File: config.mk
export PLATFORM = asap7
export DESIGN_NAME = alu_issue_stage
export DESIGN_NICKNAME = d
export VERILOG_FILES = /design/src/rtl/alu_issue_stage.sv
export SDC_FILE = /design/constraint.sdc
export NUM_CORES = 1
export LEC_CHECK = 0
export ABC_CLOCK_PERIOD_IN_PS = 480
export BUFFER_PORTS_ARGS = -buffer_cell BUFx2_ASAP7_75t_R
export CORE_ASPECT_RATIO = 0.5
export CORE_MARGIN = 1.2
export CORE_UTILIZATION = 30
export CORNER = WC
export CTS_BUF_LIST = BUFx16f_ASAP7_75t_R
export CTS_CLUSTER_DIAMETER = 40
export DETAILED_ROUTE_END_ITERATION = 7
export PLACE_DENSITY = 0.55
export SLEW_MARGIN = 20
export SYNTH_ARGS = -nofsm -noshare
export SYNTH_HDL_FRONTEND = slang
export SYNTH_SLANG_ARGS = --single-unit
File: constraint.sdc
# times in ps, capacitances in fF
create_clock -name clk -period 480 [get_ports clk]
set_input_delay 24 -clock clk [delete_from_list [all_inputs] [get_ports clk]]
set_output_delay 24 -clock clk [all_outputs]
set_load 1 [all_outputs]
File: src/rtl/alu_issue_stage.sv
// alu_issue_stage: ID/EX register in front of the 32-bit ALU.
// It resolves the operands with EX/MEM and MEM/WB forwarding, extends
// and selects the immediate, decodes the 4-bit ALU control code, and
// holds one entry behind a valid/ready handshake. It also keeps issue
// and stall counters for performance debug.
//
// Ports
//   clk, reset                 rising-edge clock, synchronous active-high reset
//   in_valid / in_ready        decode-side handshake
//   rs/rt/rd_addr, rs/rt_data  register numbers and register-file read data
//   imm16, imm_zext, alu_src   immediate and operand-B select
//   alu_op, funct              ALU operation class and R-type function
//   exmem_*, memwb_*           forwarding sources
//   flush                      squash the held entry
//   A_in, B_in, ALU_ctrl,
//   out_rd, illegal_op         registered entry for the EX stage
//   out_valid / out_ready      EX-side handshake
//   issue_cnt, stall_cnt       performance counters (wrap)
module alu_issue_stage #(
  parameter int DW = 32,
  parameter int RW = 5,
  parameter int CW = 32
) (
  input  logic          clk,
  input  logic          reset,
  input  logic          in_valid,
  output logic          in_ready,
  input  logic [RW-1:0] rs_addr,
  input  logic [RW-1:0] rt_addr,
  input  logic [RW-1:0] rd_addr,
  input  logic [DW-1:0] rs_data,
  input  logic [DW-1:0] rt_data,
  input  logic [15:0]   imm16,
  input  logic          imm_zext,
  input  logic          alu_src,
  input  logic [1:0]    alu_op,
  input  logic [5:0]    funct,
  input  logic          exmem_wr_en,
  input  logic          memwb_wr_en,
  input  logic [RW-1:0] exmem_rd,
  input  logic [RW-1:0] memwb_rd,
  input  logic [DW-1:0] exmem_data,
  input  logic [DW-1:0] memwb_data,
  input  logic          flush,
  output logic [DW-1:0] A_in,
  output logic [DW-1:0] B_in,
  output logic [3:0]    ALU_ctrl,
  output logic [RW-1:0] out_rd,
  output logic          illegal_op,
  output logic          out_valid,
  input  logic          out_ready,
  output logic [CW-1:0] issue_cnt,
  output logic [CW-1:0] stall_cnt
);

  logic [DW-1:0] a_q, a_d;
  logic [DW-1:0] b_q, b_d;
  logic [3:0]    ctrl_q, ctrl_d;
  logic [RW-1:0] rd_q;
  logic          ill_q, ill_d;
  logic          valid_q;
  logic [CW-1:0] issue_q, stall_q;

  logic [DW-1:0] fwd_rs, fwd_rt, imm_ext;
  logic          accept;

  // EX/MEM wins over MEM/WB; register 0 is hard-wired and never forwarded.
  function automatic logic [DW-1:0] forward(input logic [RW-1:0] addr,
                                            input logic [DW-1:0] rf_data);
    if (exmem_wr_en && exmem_rd == addr && addr != '0)
      return exmem_data;
    else if (memwb_wr_en && memwb_rd == addr && addr != '0)
      return memwb_data;
    else
      return rf_data;
  endfunction

  always_comb begin
    fwd_rs  = forward(rs_addr, rs_data);
    fwd_rt  = forward(rt_addr, rt_data);
    imm_ext = imm_zext ? DW'(imm16) : DW'($signed(imm16));
    a_d     = fwd_rs;
    b_d     = alu_src ? imm_ext : fwd_rt;
  end

  always_comb begin
    ctrl_d = 4'b0010;
    ill_d  = 1'b0;
    unique case (alu_op)
      2'b00: ctrl_d = 4'b0010;
      2'b01: ctrl_d = 4'b0110;
      2'b11: ctrl_d = 4'b1111;
      default: begin
        case (funct)
          6'b100000: ctrl_d = 4'b0010;
          6'b100010: ctrl_d = 4'b0110;
          6'b100100: ctrl_d = 4'b0000;
          6'b100101: ctrl_d = 4'b0001;
          6'b100111: ctrl_d = 4'b1100;
          6'b101010: ctrl_d = 4'b0111;
          default:   ill_d  = 1'b1;
        endcase
      end
    endcase
  end

  // Flush blocks capture so a squashed cycle never loads a new entry.
  assign in_ready = (~valid_q | out_ready) & ~flush;
  assign accept   = in_valid & in_ready;

  always_ff @(posedge clk) begin
    if (reset) begin
      valid_q <= 1'b0;
      a_q     <= '0;
      b_q     <= '0;
      ctrl_q  <= 4'b0010;
      rd_q    <= '0;
      ill_q   <= 1'b0;
      issue_q <= '0;
      stall_q <= '0;
    end else begin
      if (accept) begin
        valid_q <= 1'b1;
        a_q     <= a_d;
        b_q     <= b_d;
        ctrl_q  <= ctrl_d;
        rd_q    <= rd_addr;
        ill_q   <= ill_d;
      end else if (flush || out_ready) begin
        valid_q <= 1'b0;
      end
      if (valid_q && out_ready) issue_q <= issue_q + 1'b1;
      if (in_valid && !in_ready) stall_q <= stall_q + 1'b1;
    end
  end

  assign A_in       = a_q;
  assign B_in       = b_q;
  assign ALU_ctrl   = ctrl_q;
  assign out_rd     = rd_q;
  assign illegal_op = ill_q;
  assign out_valid  = valid_q;
  assign issue_cnt  = issue_q;
  assign stall_cnt  = stall_q;

endmodule

# Yosys cells after proc, flatten, opt, wreduce, memory -nomap -nowiden
# Index checks and enable logic that the tools add are counted.
totals:
  register_bits: 139
  latch_bits: 0
  ram_bits: 0
  rom_bits: 0
  in_bits: 186
  output_inout_bits: 140
  wordCells: 57
  n_memories: 0
op_classes:
  addsub: 2
  multipliers: 0
  div_mod_pow: 0
  magnitude_cmp: 0
  eq_ne: 12
  n_shift: 0
  n_mux: 12
  bitwise: 5
  n_reduce_logical: 18
op_table:
  columns: ["cell", "n"]
  rows:
  - ["$mux W32", 6]
  - ["$add A32 B1 Y32 const B", 2]
  - ["$eq A6 B6 Y1 const B", 6]
  - ["$eq A5 B5 Y1", 4]
  - ["$pmux W4 S5", 1]
  - ["$pmux W4 S3", 1]
  - ["$logic_and A1 B1 Y1", 10]
  - ["$reduce_bool A5 Y1", 2]
  - ["$reduce_or A6 Y1", 1]
  - ["$mux W1", 4]
  - ["$reduce_or A3 Y1", 1]
  - ["$and A1 B1 Y1", 2]
  - ["$eq A2 B1 Y1 const B", 1]
  - ["$eq A2 B2 Y1 const B", 1]
  - ["$logic_not A2 Y1", 1]
  - ["$not A1 Y1", 2]
  - ["$reduce_bool A2 Y1", 1]
  - ["$logic_not A1 Y1", 1]
  - ["$logic_or A1 B1 Y1", 1]
  - ["$or A1 B1 Y1", 1]

# Logic depth before layout (Yosys ltp)
# Gate-level depths: netlist (run 1).
logic_depth:
  ltp_word: 6
  mapped_depth: 8
  ltp_nobuf: 6

# Least setup slack after synthesis (run 1)
# No wires, ideal clock.
synth_timing:
  kind: "register -> register"
  start: "reg issue_q[20] (netlist: issue_cnt[20])"
  end: "reg issue_q[31] (netlist: issue_cnt[31])"
  setup_time_ps: 29.2
  t_arrival_ps: 496.9
  required_time_ps: 450.8
  slack_ps: -46.1
  stages_incl_launch_ff: 7
  n_path_buf: 0
  synth_period_minus_slack_ps: 526.1
  path_cell_list: "DFFHQNx1 -> OR5x1 -> OR4x1 -> OR5x2 -> OR4x1 -> OAI21x1 -> AND3x2"
synth_via:
  elab_chain_len: 1
synth_rtl:
  columns: ["element", "line_no", "source"]
  rows:
  - ["start, declared", "62", "logic [CW-1:0] issue_q, stall_q;"]
  - ["start signal, assigned", "132", "if (valid_q && out_ready) issue_q <= issue_q + 1'b1;"]
  - ["$add A32 B1 Y32", "132", null]
# Every way passes these cells.
# A chain may end at the register's enable or synchronous reset.

# Final worst setup path (run 1)
layout_timing:
  start: "reg issue_q[19] (netlist: issue_cnt[19])"
  end: "reg issue_q[31] (netlist: issue_cnt[31])"
# Same word-level chain as after synthesis.

==> results.tsv, run 1 <==
metric	value	unit
post-route ant nets	0	
Setup Skew	9.630	ps
vias in the first global route	10583	
status	complete, but fails checks	
Final Hold Viols	0	
M3 WL	1.834	mm
Setup Total Neg Slack	-17.57	ps
RSZ-0062 raised after global routing	true	
Critical Path End Type	register	
most used cell, CP	OR4x1	
hpwl dp	2.959	mm
area leader, netlist	DFFHQNx1	
die span in y	16.63	um
critical path, cell by cell	OR5x1, OR4x1, OR5x2, OR4x1, OAI21x1, AND3x2	
path depth of the worst reg2reg path	6	
violated checks	setup timing	
DR vias	11028	
Avg Cell Area, Syn	0.1155	um^2
core area	398.8	um^2
GRT busiest layer	M3	
Yosys cell types	31	
Port-buffer cells	325	
gr usage total	8.820	%
critical path class	register to register	
worst skew pair latency	86	ps
fillcell total	2043	
share of layout cells above drive strength 1	54.58	%
# diodes	0	
delay of the slowest cell on the worst path	88	ps
Worst R2R Setup Slack	-9	ps
top post-synthesis cells by area	DFFHQNx1 33%, OA21x2 16%, AO21x1 8.4%, BUFx2 6.7%, XNOR2x2 5.7%	
max_slew headroom	30.89	%
Worst path slowest cell	OR5x2	
dpl cell area	145.8	um^2
Slew @ Worst Pin	221.1	ps
setup slack after layout	-9.174	ps
Design Power	0.7973	mW
Gate Count Post-Synth	1051	
Req. time, crit path	541	ps
Routed WL	3.818	mm
flops & latches, synth	139	
std cell rows	52	
IO Count	326	
CP Max Fanout	3	
Worst Hold Class	input pin to register	
Hold Path Sink	A_in[17]$_SDFFE_PP0P_	
Power Density	5070	nW/um^2
Max Cap Violations	0	
commonest cells in the netlist	194 x OA21x2, 152 x INVx1, 139 x DFFHQNx1	
nets@finish	1569	
Iteration-0 DRC Markers	206	
RR Endpoint	issue_cnt[31]$_SDFFE_PP0P_	
hold_sp	rs_data[17]	
global-route wire length before repair	5.728	mm
total gr overflow	0	
Top Family by Delay on Critical Path	simple AND/OR/NAND/NOR gates	
Seq/Total Area, Yosys	33.38	%
Post-Syn Area	121.4	um^2
R2R Path Start	issue_cnt[19]$_SDFFE_PP0P_	
DR vias/cell	7.222	
root buf cell	BUFx16f	
most common flop cell mapped by yosys	DFFHQNx1	
Hold Crit Depth	3	
CTS Buffer Depth	2	
Yosys warning count	1	
fmax	2044	MHz
Area Overhead vs Synth	29.50	%
wire per inst	2.500	um
GRT M3 Usage	17.75	%
Die W	30.85	um
RePlAce Congestion	0.5814	
clock sink total	139	
Hold WS	4.462	ps
starting density of the core	30.45	%
most numerous cell in the Yosys netlist	OA21x2	
full die area	512.9	um^2
crit start category	register	
peak supply drop	3.025	mV
GR Util M2	17.08	%
GR Util M4	2.413	%
DRC viols	0	
1st-pass router iterations	4	
Final Max Slew Viols	0	
endpoints failing setup	3	
Clock transition at path regs	19	ps
M2 Routed Length	1.307	mm
H-Tree Level Count	4	
WL M4	243	um
period utilization	101.9	%
asr flop ratio synth	0	%
total CTS buffers	17	
leakage	2234	nW
share of the synthesized area in the top cell type	33.38	%
Critical Path AT	550	ps
post-route cell area	157.2	um^2
Period minus WS final	489.2	ps
CTS tree	built	
worst path bufs/invs	0	
largest net degree at the start of global routing	65	
Syn Nets	1237	
layout by cell type (no fill, tap or decap), drive strengths merged:
cell type  Yosys  routed
OAI21         22      22
OR3           34      34
CKINVDC        0       4
NOR3           1       1
NOR2           4       4
OR5           16      16
AND4           3       3
AOI21          1       1
BUF          112     445
DFFHQN       139     139
NAND2         22      22
OR2           17      17
OR4           18      18
AO211          1       1
AO222          1       1
AO21         116     116
AND2          34      34
OA21         194     194
XNOR2         45      45
OA211          9       9
OAI22          1       1
NAND3          1       1
AND3          74      74
INV          152     160
AND5           1       1
AO221          1       1
AO32          32      32
worst reg2reg max path: cells and delay by family (launching register included):
family          cells  stage delay [ps]
compound gates      1               26
simple gates        5              361
flops               1               79
how the worst max path moves through the flow:
stage | cells past startpoint | startpoint | slack [ps] | to
floorplan | 6 | issue_cnt[20]$_SDFFE_PP0P_ | -41 | issue_cnt[31]$_SDFFE_PP0P_
global placement | 6 | issue_cnt[21]$_SDFFE_PP0P_ | -23 | issue_cnt[31]$_SDFFE_PP0P_
detailed placement | 6 | issue_cnt[21]$_SDFFE_PP0P_ | -24 | issue_cnt[31]$_SDFFE_PP0P_
CTS | 6 | issue_cnt[20]$_SDFFE_PP0P_ | -9 | issue_cnt[31]$_SDFFE_PP0P_
global route | 6 | issue_cnt[19]$_SDFFE_PP0P_ | -25 | issue_cnt[31]$_SDFFE_PP0P_
finish | 6 | issue_cnt[19]$_SDFFE_PP0P_ | -9 | issue_cnt[31]$_SDFFE_PP0P_
cells by family after synthesis:
group	synth area share (%)
AND/OR/NAND/NOR	17.06
buffers and inverters	12.20
XOR/XNOR	5.968
flip-flops	33.38
AO/OA/AOI/OAI	31.39
where the power goes:
part / switching, mW / internal, mW
Sequential: 0.00263 / 0.284
Clock: 0.146 / 0.237
Combinational: 0.0555 / 0.0698
Total: 0.204 / 0.591
area by class of cell:
cell class / instances / area [um^2] / area share [%]
repair buffers: 425 / 31.51 / 20.04
flip-flops and latches: 139 / 40.53 / 25.78
multi-input cells: 648 / 66.09 / 42.03
clock inverters: 12 / 2.187 / 1.391
inverters: 152 / 6.692 / 4.256
clock buffers: 20 / 6.415 / 4.080
well taps: 131 / 3.820 / 2.429
per-stage QoR:
| step | util [%] | worst slack, ps | cells |
|---|---|---|---|
| final | 39.43 | -9.174 | 1527 |
| after global routing | 39.43 | -24.62 | 1527 |
| after CTS | 39.42 | -8.877 | 1527 |
| after detailed placement | 36.55 | -24.31 | 1457 |
| after global placement | 36.55 | -23.45 | 1457 |
| after floorplan | - | -40.95 | 1051 |
flip-flops by register name, summed over array words and instances, names as in the netlist:
| register | cells |
|---|---|
| illegal_op | 1 |
| B_in | 32 |
| issue_cnt | 32 |
| A_in | 32 |
| stall_cnt | 32 |
| out_rd | 5 |
| out_valid | 1 |
| ALU_ctrl | 4 |
routing by layer:
metal / share of wire, % / vias to the layer above
M6: 0 / 0
M5: 11 / 0
M1: - / 4222
M3: 48 / 661
M2: 34 / 5795
M4: 6.4 / 350
M7: 0 / -
timing repair:
item                                    in CTS  in global routing
setup buffers                                4                  0
hold endpoints to repair                    35                  0
endpoints found under the setup margin       5                  8
hold buffers                                34                  0
pin swaps                                    5                  4
resized for setup                            0                  2
Note: power is estimated with default switching activity, not from simulation.
==> run 2, diff against run 1 <==
--- a/config.mk
+++ b/config.mk
@@ -14,6 +14,7 @@
 export CTS_BUF_LIST = BUFx16f_ASAP7_75t_R
 export CTS_CLUSTER_DIAMETER = 40
 export DETAILED_ROUTE_END_ITERATION = 7
+export MAX_ROUTING_LAYER = M5
 export PLACE_DENSITY = 0.55
 export SLEW_MARGIN = 20
 export SYNTH_ARGS = -nofsm -noshare
==> run 2 against run 1 <==
Against the previous run:
- the run still ends with setup timing unresolved
- via count fell by 1.4%
- global-route usage rose by 2.6 points
- critical path depth did not move
- flip-flop and latch count did not move
- largest cell class unchanged
- highest routed layer unchanged
==> results.tsv, run 2 (synthesized netlist as in run 1, its figures left out) <==
metric	value	unit	change
std cell rows	52		unchanged
period utilization	101.8	%	-0.15 points
register area	40.53	um^2	unchanged
Final Hold Viols	0		unchanged
post-route cell area	156.8	um^2	-0.31%
CP Max Fanout	4		+1
IO Count	326		unchanged
non-filler cells, final	1524		-0.20%
worst path bufs/invs	0		unchanged
Slew @ Worst Pin	216.2	ps	-4.929 ps
delay of the slowest cell on the worst path	88	ps	about the same
core area	398.8	um^2	unchanged
final core utilization	39.31	%	-0.12 points
logic gate share of total power	16.1	%	+0.2 points
crit start category	register		
post-route ant nets	0		unchanged
Hold WS	3.993	ps	-0.4696 ps
worst skew pair latency	86	ps	about the same
max_slew headroom	32.43	%	+1.5 points
RSZ-0062 raised after global routing	true		
Hold Crit Depth	3		unchanged
Critical Path End Type	register		
clock sink total	139		unchanged
RePlAce Congestion	0.6275		+7.9%
die span in y	16.63	um	unchanged
hpwl dp	2.956	mm	-0.10%
largest net degree at the start of global routing	65		unchanged
Inst Count DP	1457		unchanged
share of layout cells above drive strength 1	54.41	%	-0.17 points
peak supply drop	2.990	mV	-1.2%
critical path, cell by cell	OR5x1, OR4x1, OR5x2, OR4x1, OAI21x1, AND3x2		
RR Endpoint	issue_cnt[31]$_SDFFE_PP0P_		
fmax	2047	MHz	+0.15%
CTS Buffer Depth	2		unchanged
Area Overhead vs Synth	29.11	%	
vias in the first global route	10484		-0.94%
Clock transition at path regs	19	ps	about the same
DR vias/cell	7.133		-1.2%
Multi-input gate area	66.09	um^2	unchanged
Worst path slowest cell	OR5x2		
violated checks	setup timing		
Req. time, crit path	540	ps	about the same
DR vias	10870		-1.4%
most common cell after layout, fill and taps aside	BUFx2		
path depth of the worst reg2reg path	6		unchanged
Setup Total Neg Slack	-11.98	ps	+5.592 ps
Hold Path Sink	A_in[29]$_SDFFE_PP0P_		
most used cell, CP	OR4x1		
Final Max Slew Viols	0		unchanged
Worst R2R Setup Slack	-8	ps	about the same
Worst Hold Class	input pin to register		
Routed WL	3.813	mm	-0.13%
# diodes	0		unchanged
status	complete, but fails checks		
endpoints failing setup	2		-1
wire per inst	2.502	um	about the same
Seq pwr share	36.5	%	+0.5 points
total CTS buffers	17		unchanged
Top Family by Delay on Critical Path	simple AND/OR/NAND/NOR gates		
R2R Path Start	issue_cnt[17]$_SDFFE_PP0P_		
critical path class	register to register		
setup slack after layout	-8.445	ps	+0.7294 ps
most frequent cells in the layout	406 x BUFx2, 194 x OA21x2, 152 x INVx1		
fillcell total	2048		+0.24%
global-route wire length before repair	5.709	mm	-0.33%
Period minus WS final	488.4	ps	-0.7294 ps
Clock power frac	47.3	%	-0.8 points
1st-pass router iterations	4		unchanged
hold_sp	rs_data[29]		
Die W	30.85	um	unchanged
DRC viols	0		unchanged
Iteration-0 DRC Markers	193		-6.3%
full die area	512.9	um^2	unchanged
Max Cap Violations	0		unchanged
H-Tree Level Count	4		unchanged
nets@finish	1566		-0.19%
dpl cell area	145.8	um^2	about the same
Setup Skew	8.695	ps	-0.9347 ps
CTS tree	built		
Power Density	5012	nW/um^2	-1.1%
switching power	0.1960	mW	-4.0%
root buf cell	BUFx16f		
leakage	2223	nW	-0.52%
Critical Path AT	549	ps	-2 ps
Port-buffer cells	325		unchanged
Int Power	0.5876	mW	-0.55%
gr usage total	11.40	%	+2.6 points
starting density of the core	30.45	%	unchanged
total gr overflow	0		unchanged
switching part of the total	24.94	%	-0.67 points
-- run 2: cell count changes in the layout (fill, tap and decap cells not counted), moves of 2 or more --
cell,delta
INVx3,+2
CKINVDCx5p33,+2
BUFx2,-3
INVx6,-4
-- run 2: worst max-delay path by stage --
stage | start | end | cells past startpoint
2_1_floorplan | issue_cnt[20]$_SDFFE_PP0P_ | issue_cnt[31]$_SDFFE_PP0P_ | 6
3_3_place_gp | issue_cnt[21]$_SDFFE_PP0P_ | issue_cnt[31]$_SDFFE_PP0P_ | 6
3_5_place_dp | issue_cnt[21]$_SDFFE_PP0P_ | issue_cnt[31]$_SDFFE_PP0P_ | 6
4_1_cts | issue_cnt[17]$_SDFFE_PP0P_ | issue_cnt[31]$_SDFFE_PP0P_ | 6
5_1_grt | issue_cnt[17]$_SDFFE_PP0P_ | issue_cnt[26]$_SDFFE_PP0P_ | 7
6_report | issue_cnt[17]$_SDFFE_PP0P_ | issue_cnt[31]$_SDFFE_PP0P_ | 6
-- run 2: power groups by stage --
stage          logic (mW)  clock network, mW  registers, mW
6_report            0.127              0.372          0.287
5_1_grt             0.133              0.389          0.287
4_1_cts             0.127              0.376          0.287
3_5_place_dp        0.123                  0          0.294
3_3_place_gp        0.123                  0          0.294
2_1_floorplan      0.0826                  0          0.294
-- run 2: worst register-to-register path, stage by stage (launching register included) --
cell and delay, ps:
DFFHQNx1 80, OR5x1 83, OR4x1 66, OR5x2 88, OR4x1 81, OAI21x1 23, AND3x2 43
-- run 2: repair_timing --
| action | 4_1_cts | 5_1_grt |
|---|---|---|
| endpoints found under the setup margin | 4 | 9 |
| hold endpoints to repair | 31 | 2 |
| pin swaps | 3 | 1 |
| gates resized for setup | 0 | 2 |
| setup buffers | 2 | 1 |
| hold buffers | 30 | 2 |
-- run 2: cell type report --
class | count | share of cell area [%]
Tap cell | 131 | 2.437
Multi-Input combinational cell | 648 | 42.16
Timing Repair Buffer | 422 | 19.92
Sequential cell | 139 | 25.86
Clock inverter | 12 | 1.265
Inverter | 152 | 4.269
Clock buffer | 20 | 4.092
-- run 2: per-layer routing --
| metal | wire length (um) | part of all wire, % | up-vias | GRT usage [%] |
|---|---|---|---|---|
| M1 | - | - | 4216 | - |
| M5 | 433 | 11 | 0 | 5.651 |
| M4 | 217 | 5.7 | 362 | 2.532 |
| M7 | 0 | 0 | - | - |
| M6 | 0 | 0 | 0 | - |
| M3 | 1811 | 47 | 651 | 17.73 |
| M2 | 1349 | 35 | 5641 | 17.09 |
-- run 2: per-stage QoR --
stage | worst slack (ps) | power (mW)
after floorplan | -40.95 | 0.3768
after global placement | -23.11 | 0.4171
after detailed placement | -23.79 | 0.4174
after CTS | -4.744 | 0.7901
after global routing | -16.12 | 0.8084
final | -8.445 | 0.7858
==> run 3, diff against run 2 <==
--- a/config.mk
+++ b/config.mk
@@ -5,6 +5,7 @@
 export SDC_FILE = /design/constraint.sdc
 export NUM_CORES = 1
 export LEC_CHECK = 0
+export ABC_AREA = 1
 export ABC_CLOCK_PERIOD_IN_PS = 480
 export BUFFER_PORTS_ARGS = -buffer_cell BUFx2_ASAP7_75t_R
 export CORE_ASPECT_RATIO = 0.5
@@ -15,7 +16,7 @@
 export CTS_CLUSTER_DIAMETER = 40
 export DETAILED_ROUTE_END_ITERATION = 7
 export MAX_ROUTING_LAYER = M5
-export PLACE_DENSITY = 0.55
+export PLACE_DENSITY = 0.54
 export SLEW_MARGIN = 20
 export SYNTH_ARGS = -nofsm -noshare
 export SYNTH_HDL_FRONTEND = slang
==> run 3 against run 2 <==
Against the previous run:
- the flow now finishes without violations
- total power is 0.26% higher
- sequential power is 2% higher
- worst setup slack better by 61 ps
- final area is 20% higher
- clock-buffer cell count is 2 lower
- combinational power is 24% higher
- die area is 21% higher
- area after synthesis is 23% higher
- via count is 17% higher
- critical path depth stayed put
- largest power group unchanged
==> results.tsv, run 3 <==
metric	value	unit	change
Iteration-0 DRC Markers	153		-21%
CP Max Fanout	16		+12
Worst Hold Class	input pin to register		
vias in the first global route	12273		+17%
std cell rows	57		+9.6%
dpl cell area	176.0	um^2	+21%
area leader, netlist	DFFHQNx1		
status	completed		
nets@finish	1934		+23%
Port-buffer cells	325		unchanged
DR vias/cell	6.689		-6.2%
total CTS buffers	17		unchanged
commonest cells in the netlist	282 x INVx1, 206 x AOI21x1, 139 x DFFHQNx1		
CTS tree	built		
share of layout cells above drive strength 1	34.47	%	-20 points
CP startpoint	out_valid$_SDFFE_PP0P_		
Hold WS	4.381	ps	+0.3882 ps
gr usage total	10.97	%	-0.43 points
Req. time, crit path	548	ps	+7 ps
Slew @ Worst Pin	240.0	ps	+23.76 ps
IO Count	326		unchanged
Worst R2R Setup Slack	53	ps	+61 ps
Die W	34.01	um	+10%
most numerous cell in the Yosys netlist	INVx1		
total gr overflow	0		unchanged
hpwl dp	3.481	mm	+18%
critical path depth	6		unchanged
worst skew pair latency	84	ps	-2 ps
Seq/Total Area, Yosys	27.05	%	-6.3 points
clock sink total	139		unchanged
core area	485.3	um^2	+22%
Setup Skew	7.176	ps	-1.519 ps
die span in y	18.20	um	+9.5%
period utilization	89.04	%	-13 points
Critical Path End Type	register		
Final Max Slew Viols	0		unchanged
Inst Count DP	1787		+23%
peak supply drop	2.219	mV	-26%
top post-synthesis cells by area	DFFHQNx1 27%, AOI21x1 16%, OAI21x1 9.5%, INVx1 8.2%, NAND2x1 6.2%		
Routed WL	4.343	mm	+14%
Yosys warning count	1		unchanged
critical path, cell by cell	INVx3, AO21x2, NOR2x2, BUFx3, AND2x2, AOI21x1		
Post-Syn Area	149.8	um^2	+23%
1st-pass router iterations	4		unchanged
starting density of the core	30.87	%	+0.43 points
path depth of the worst reg2reg path	6		unchanged
WL M4	182	um	-16%
Worst Setup EP	B_in[21]$_SDFFE_PP0P_		
Area Overhead vs Synth	26.07	%	
Gate Count Post-Synth	1350		+28%
CTS resizes	0		unchanged
Avg Cell Area, Syn	0.1110	um^2	-3.9%
crit start category	register		
post-route cell area	188.9	um^2	+20%
most common cell after layout, fill and taps aside	BUFx2		
most common flop cell mapped by yosys	DFFHQNx1		
Period minus WS final	427.4	ps	-61.07 ps
root buf cell	BUFx16f		
fmax	2340	MHz	+14%
RR Endpoint	B_in[21]$_SDFFE_PP0P_		
Clock transition at path regs	16	ps	-3 ps
Critical Path AT	495	ps	-54 ps
M3 WL	2.205	mm	+22%
CTS Buffer Depth	2		unchanged
fillcell total	2639		+29%
M2 Routed Length	1.522	mm	+13%
# diodes	0		unchanged
Setup Total Neg Slack	0	ps	+11.98 ps
Syn Nets	1536		+24%
critical path class	register to register		
RSZ-0062 raised after global routing	false		
global-route wire length before repair	6.554	mm	+15%
most frequent cells in the layout	427 x BUFx2, 282 x INVx1, 206 x AOI21x1		
Post-CTS Repair Setup Buffers	0		-2
largest net degree at the start of global routing	69		+6.2%
asr flop ratio synth	0	%	unchanged
worst path bufs/invs	2		+2
DRC viols	0		unchanged
Top Family by Delay on Critical Path	simple AND/OR/NAND/NOR gates		
delay of the slowest cell on the worst path	109	ps	+22 ps
full die area	619.0	um^2	+21%
hold_sp	memwb_data[30]		
post-route ant nets	0		unchanged
share of the synthesized area in the top cell type	27.05	%	-6.3 points
Yosys cell types	36		+16%
leakage	2335	nW	+5.0%
Power Density	4171	nW/um^2	-17%
Worst path slowest cell	AND2x2		
endpoints failing setup	0		-2
H-Tree Level Count	4		unchanged
R2R Path Start	out_valid$_SDFFE_PP0P_		
flops & latches, synth	139		unchanged
max_slew headroom	25.01	%	-7.4 points
wire per inst	2.281	um	-8.8%
RePlAce Congestion	0.6100		-2.8%
Final Hold Viols	0		unchanged
DR vias	12736		+17%
non-filler cells, final	1904		+25%
Max Cap Violations	0		unchanged
run 3: worst min-delay path by stage:
stage	to	slack [ps]	cells after the start
after floorplan	A_in[0]$_SDFFE_PP0P_	38	2
after global placement	B_in[14]$_SDFFE_PP0P_	67	3
after detailed placement	out_rd[4]$_SDFFE_PP0P_	67	2
after CTS	out_rd[0]$_SDFFE_PP0P_	0.06	3
after global routing	out_rd[0]$_SDFFE_PP0P_	0.7	3
final	A_in[30]$_SDFFE_PP0P_	4	4
run 3: area by class of cell:
class	count	area [um^2]	share of cell area, %
Sequential cell	139	40.53	21.46
Multi-Input combinational cell	851	90.72	48.02
Tap cell	143	4.170	2.207
Clock buffer	18	5.774	3.057
Inverter	288	12.80	6.777
Clock inverter	14	0.9623	0.5094
Timing Repair Buffer	451	33.94	17.97
run 3: power by group:
| part | total (mW) | internal, mW | leakage, nW | switching [mW] |
|---|---|---|---|---|
| Sequential | 0.292 | 0.286 | 367 | 0.00553 |
| Clock | 0.338 | 0.208 | 141 | 0.130 |
| Combinational | 0.158 | 0.0719 | 1830 | 0.0847 |
run 3: worst min-delay path, cell delays in order:
cell	delay [ps]
BUFx2	25
AND4x1	25
OAI21x1	18
AOI21x1	13
run 3: repair_timing:
action	CTS	global route
endpoints found under the setup margin	0	0
hold buffers	85	0
endpoints found under the hold margin	65	0
run 3: kinds of logic (layout without fill, tap and decap cells):
family | Yosys count | count (layout) | synth area share (%)
simple gates | 368 | 368 | 24.46
compound gates | 467 | 467 | 34.37
flops | 139 | 139 | 27.05
buf+inv | 360 | 771 | 12.41
xor+xnor | 16 | 16 | 1.713
run 3: metal layers:
metal	global-route usage, %	vias up	share of wire (%)
M1	-	5151	-
M2	16.38	6683	35
M3	18.13	562	51
M4	1.865	340	4.2
M5	4.697	0	10
M6	-	0	0
M7	-	-	0
run 3: per-stage QoR:
stage	total power, mW	util, %	setup slack [ps]
after CTS	0.7938	38.92	49.94
after detailed placement	0.4476	36.26	47.60
after global routing	0.8114	38.92	30.39
after floorplan	0.3953	-	52.06
final	0.7878	38.92	52.63
after global placement	0.4477	36.26	52.73
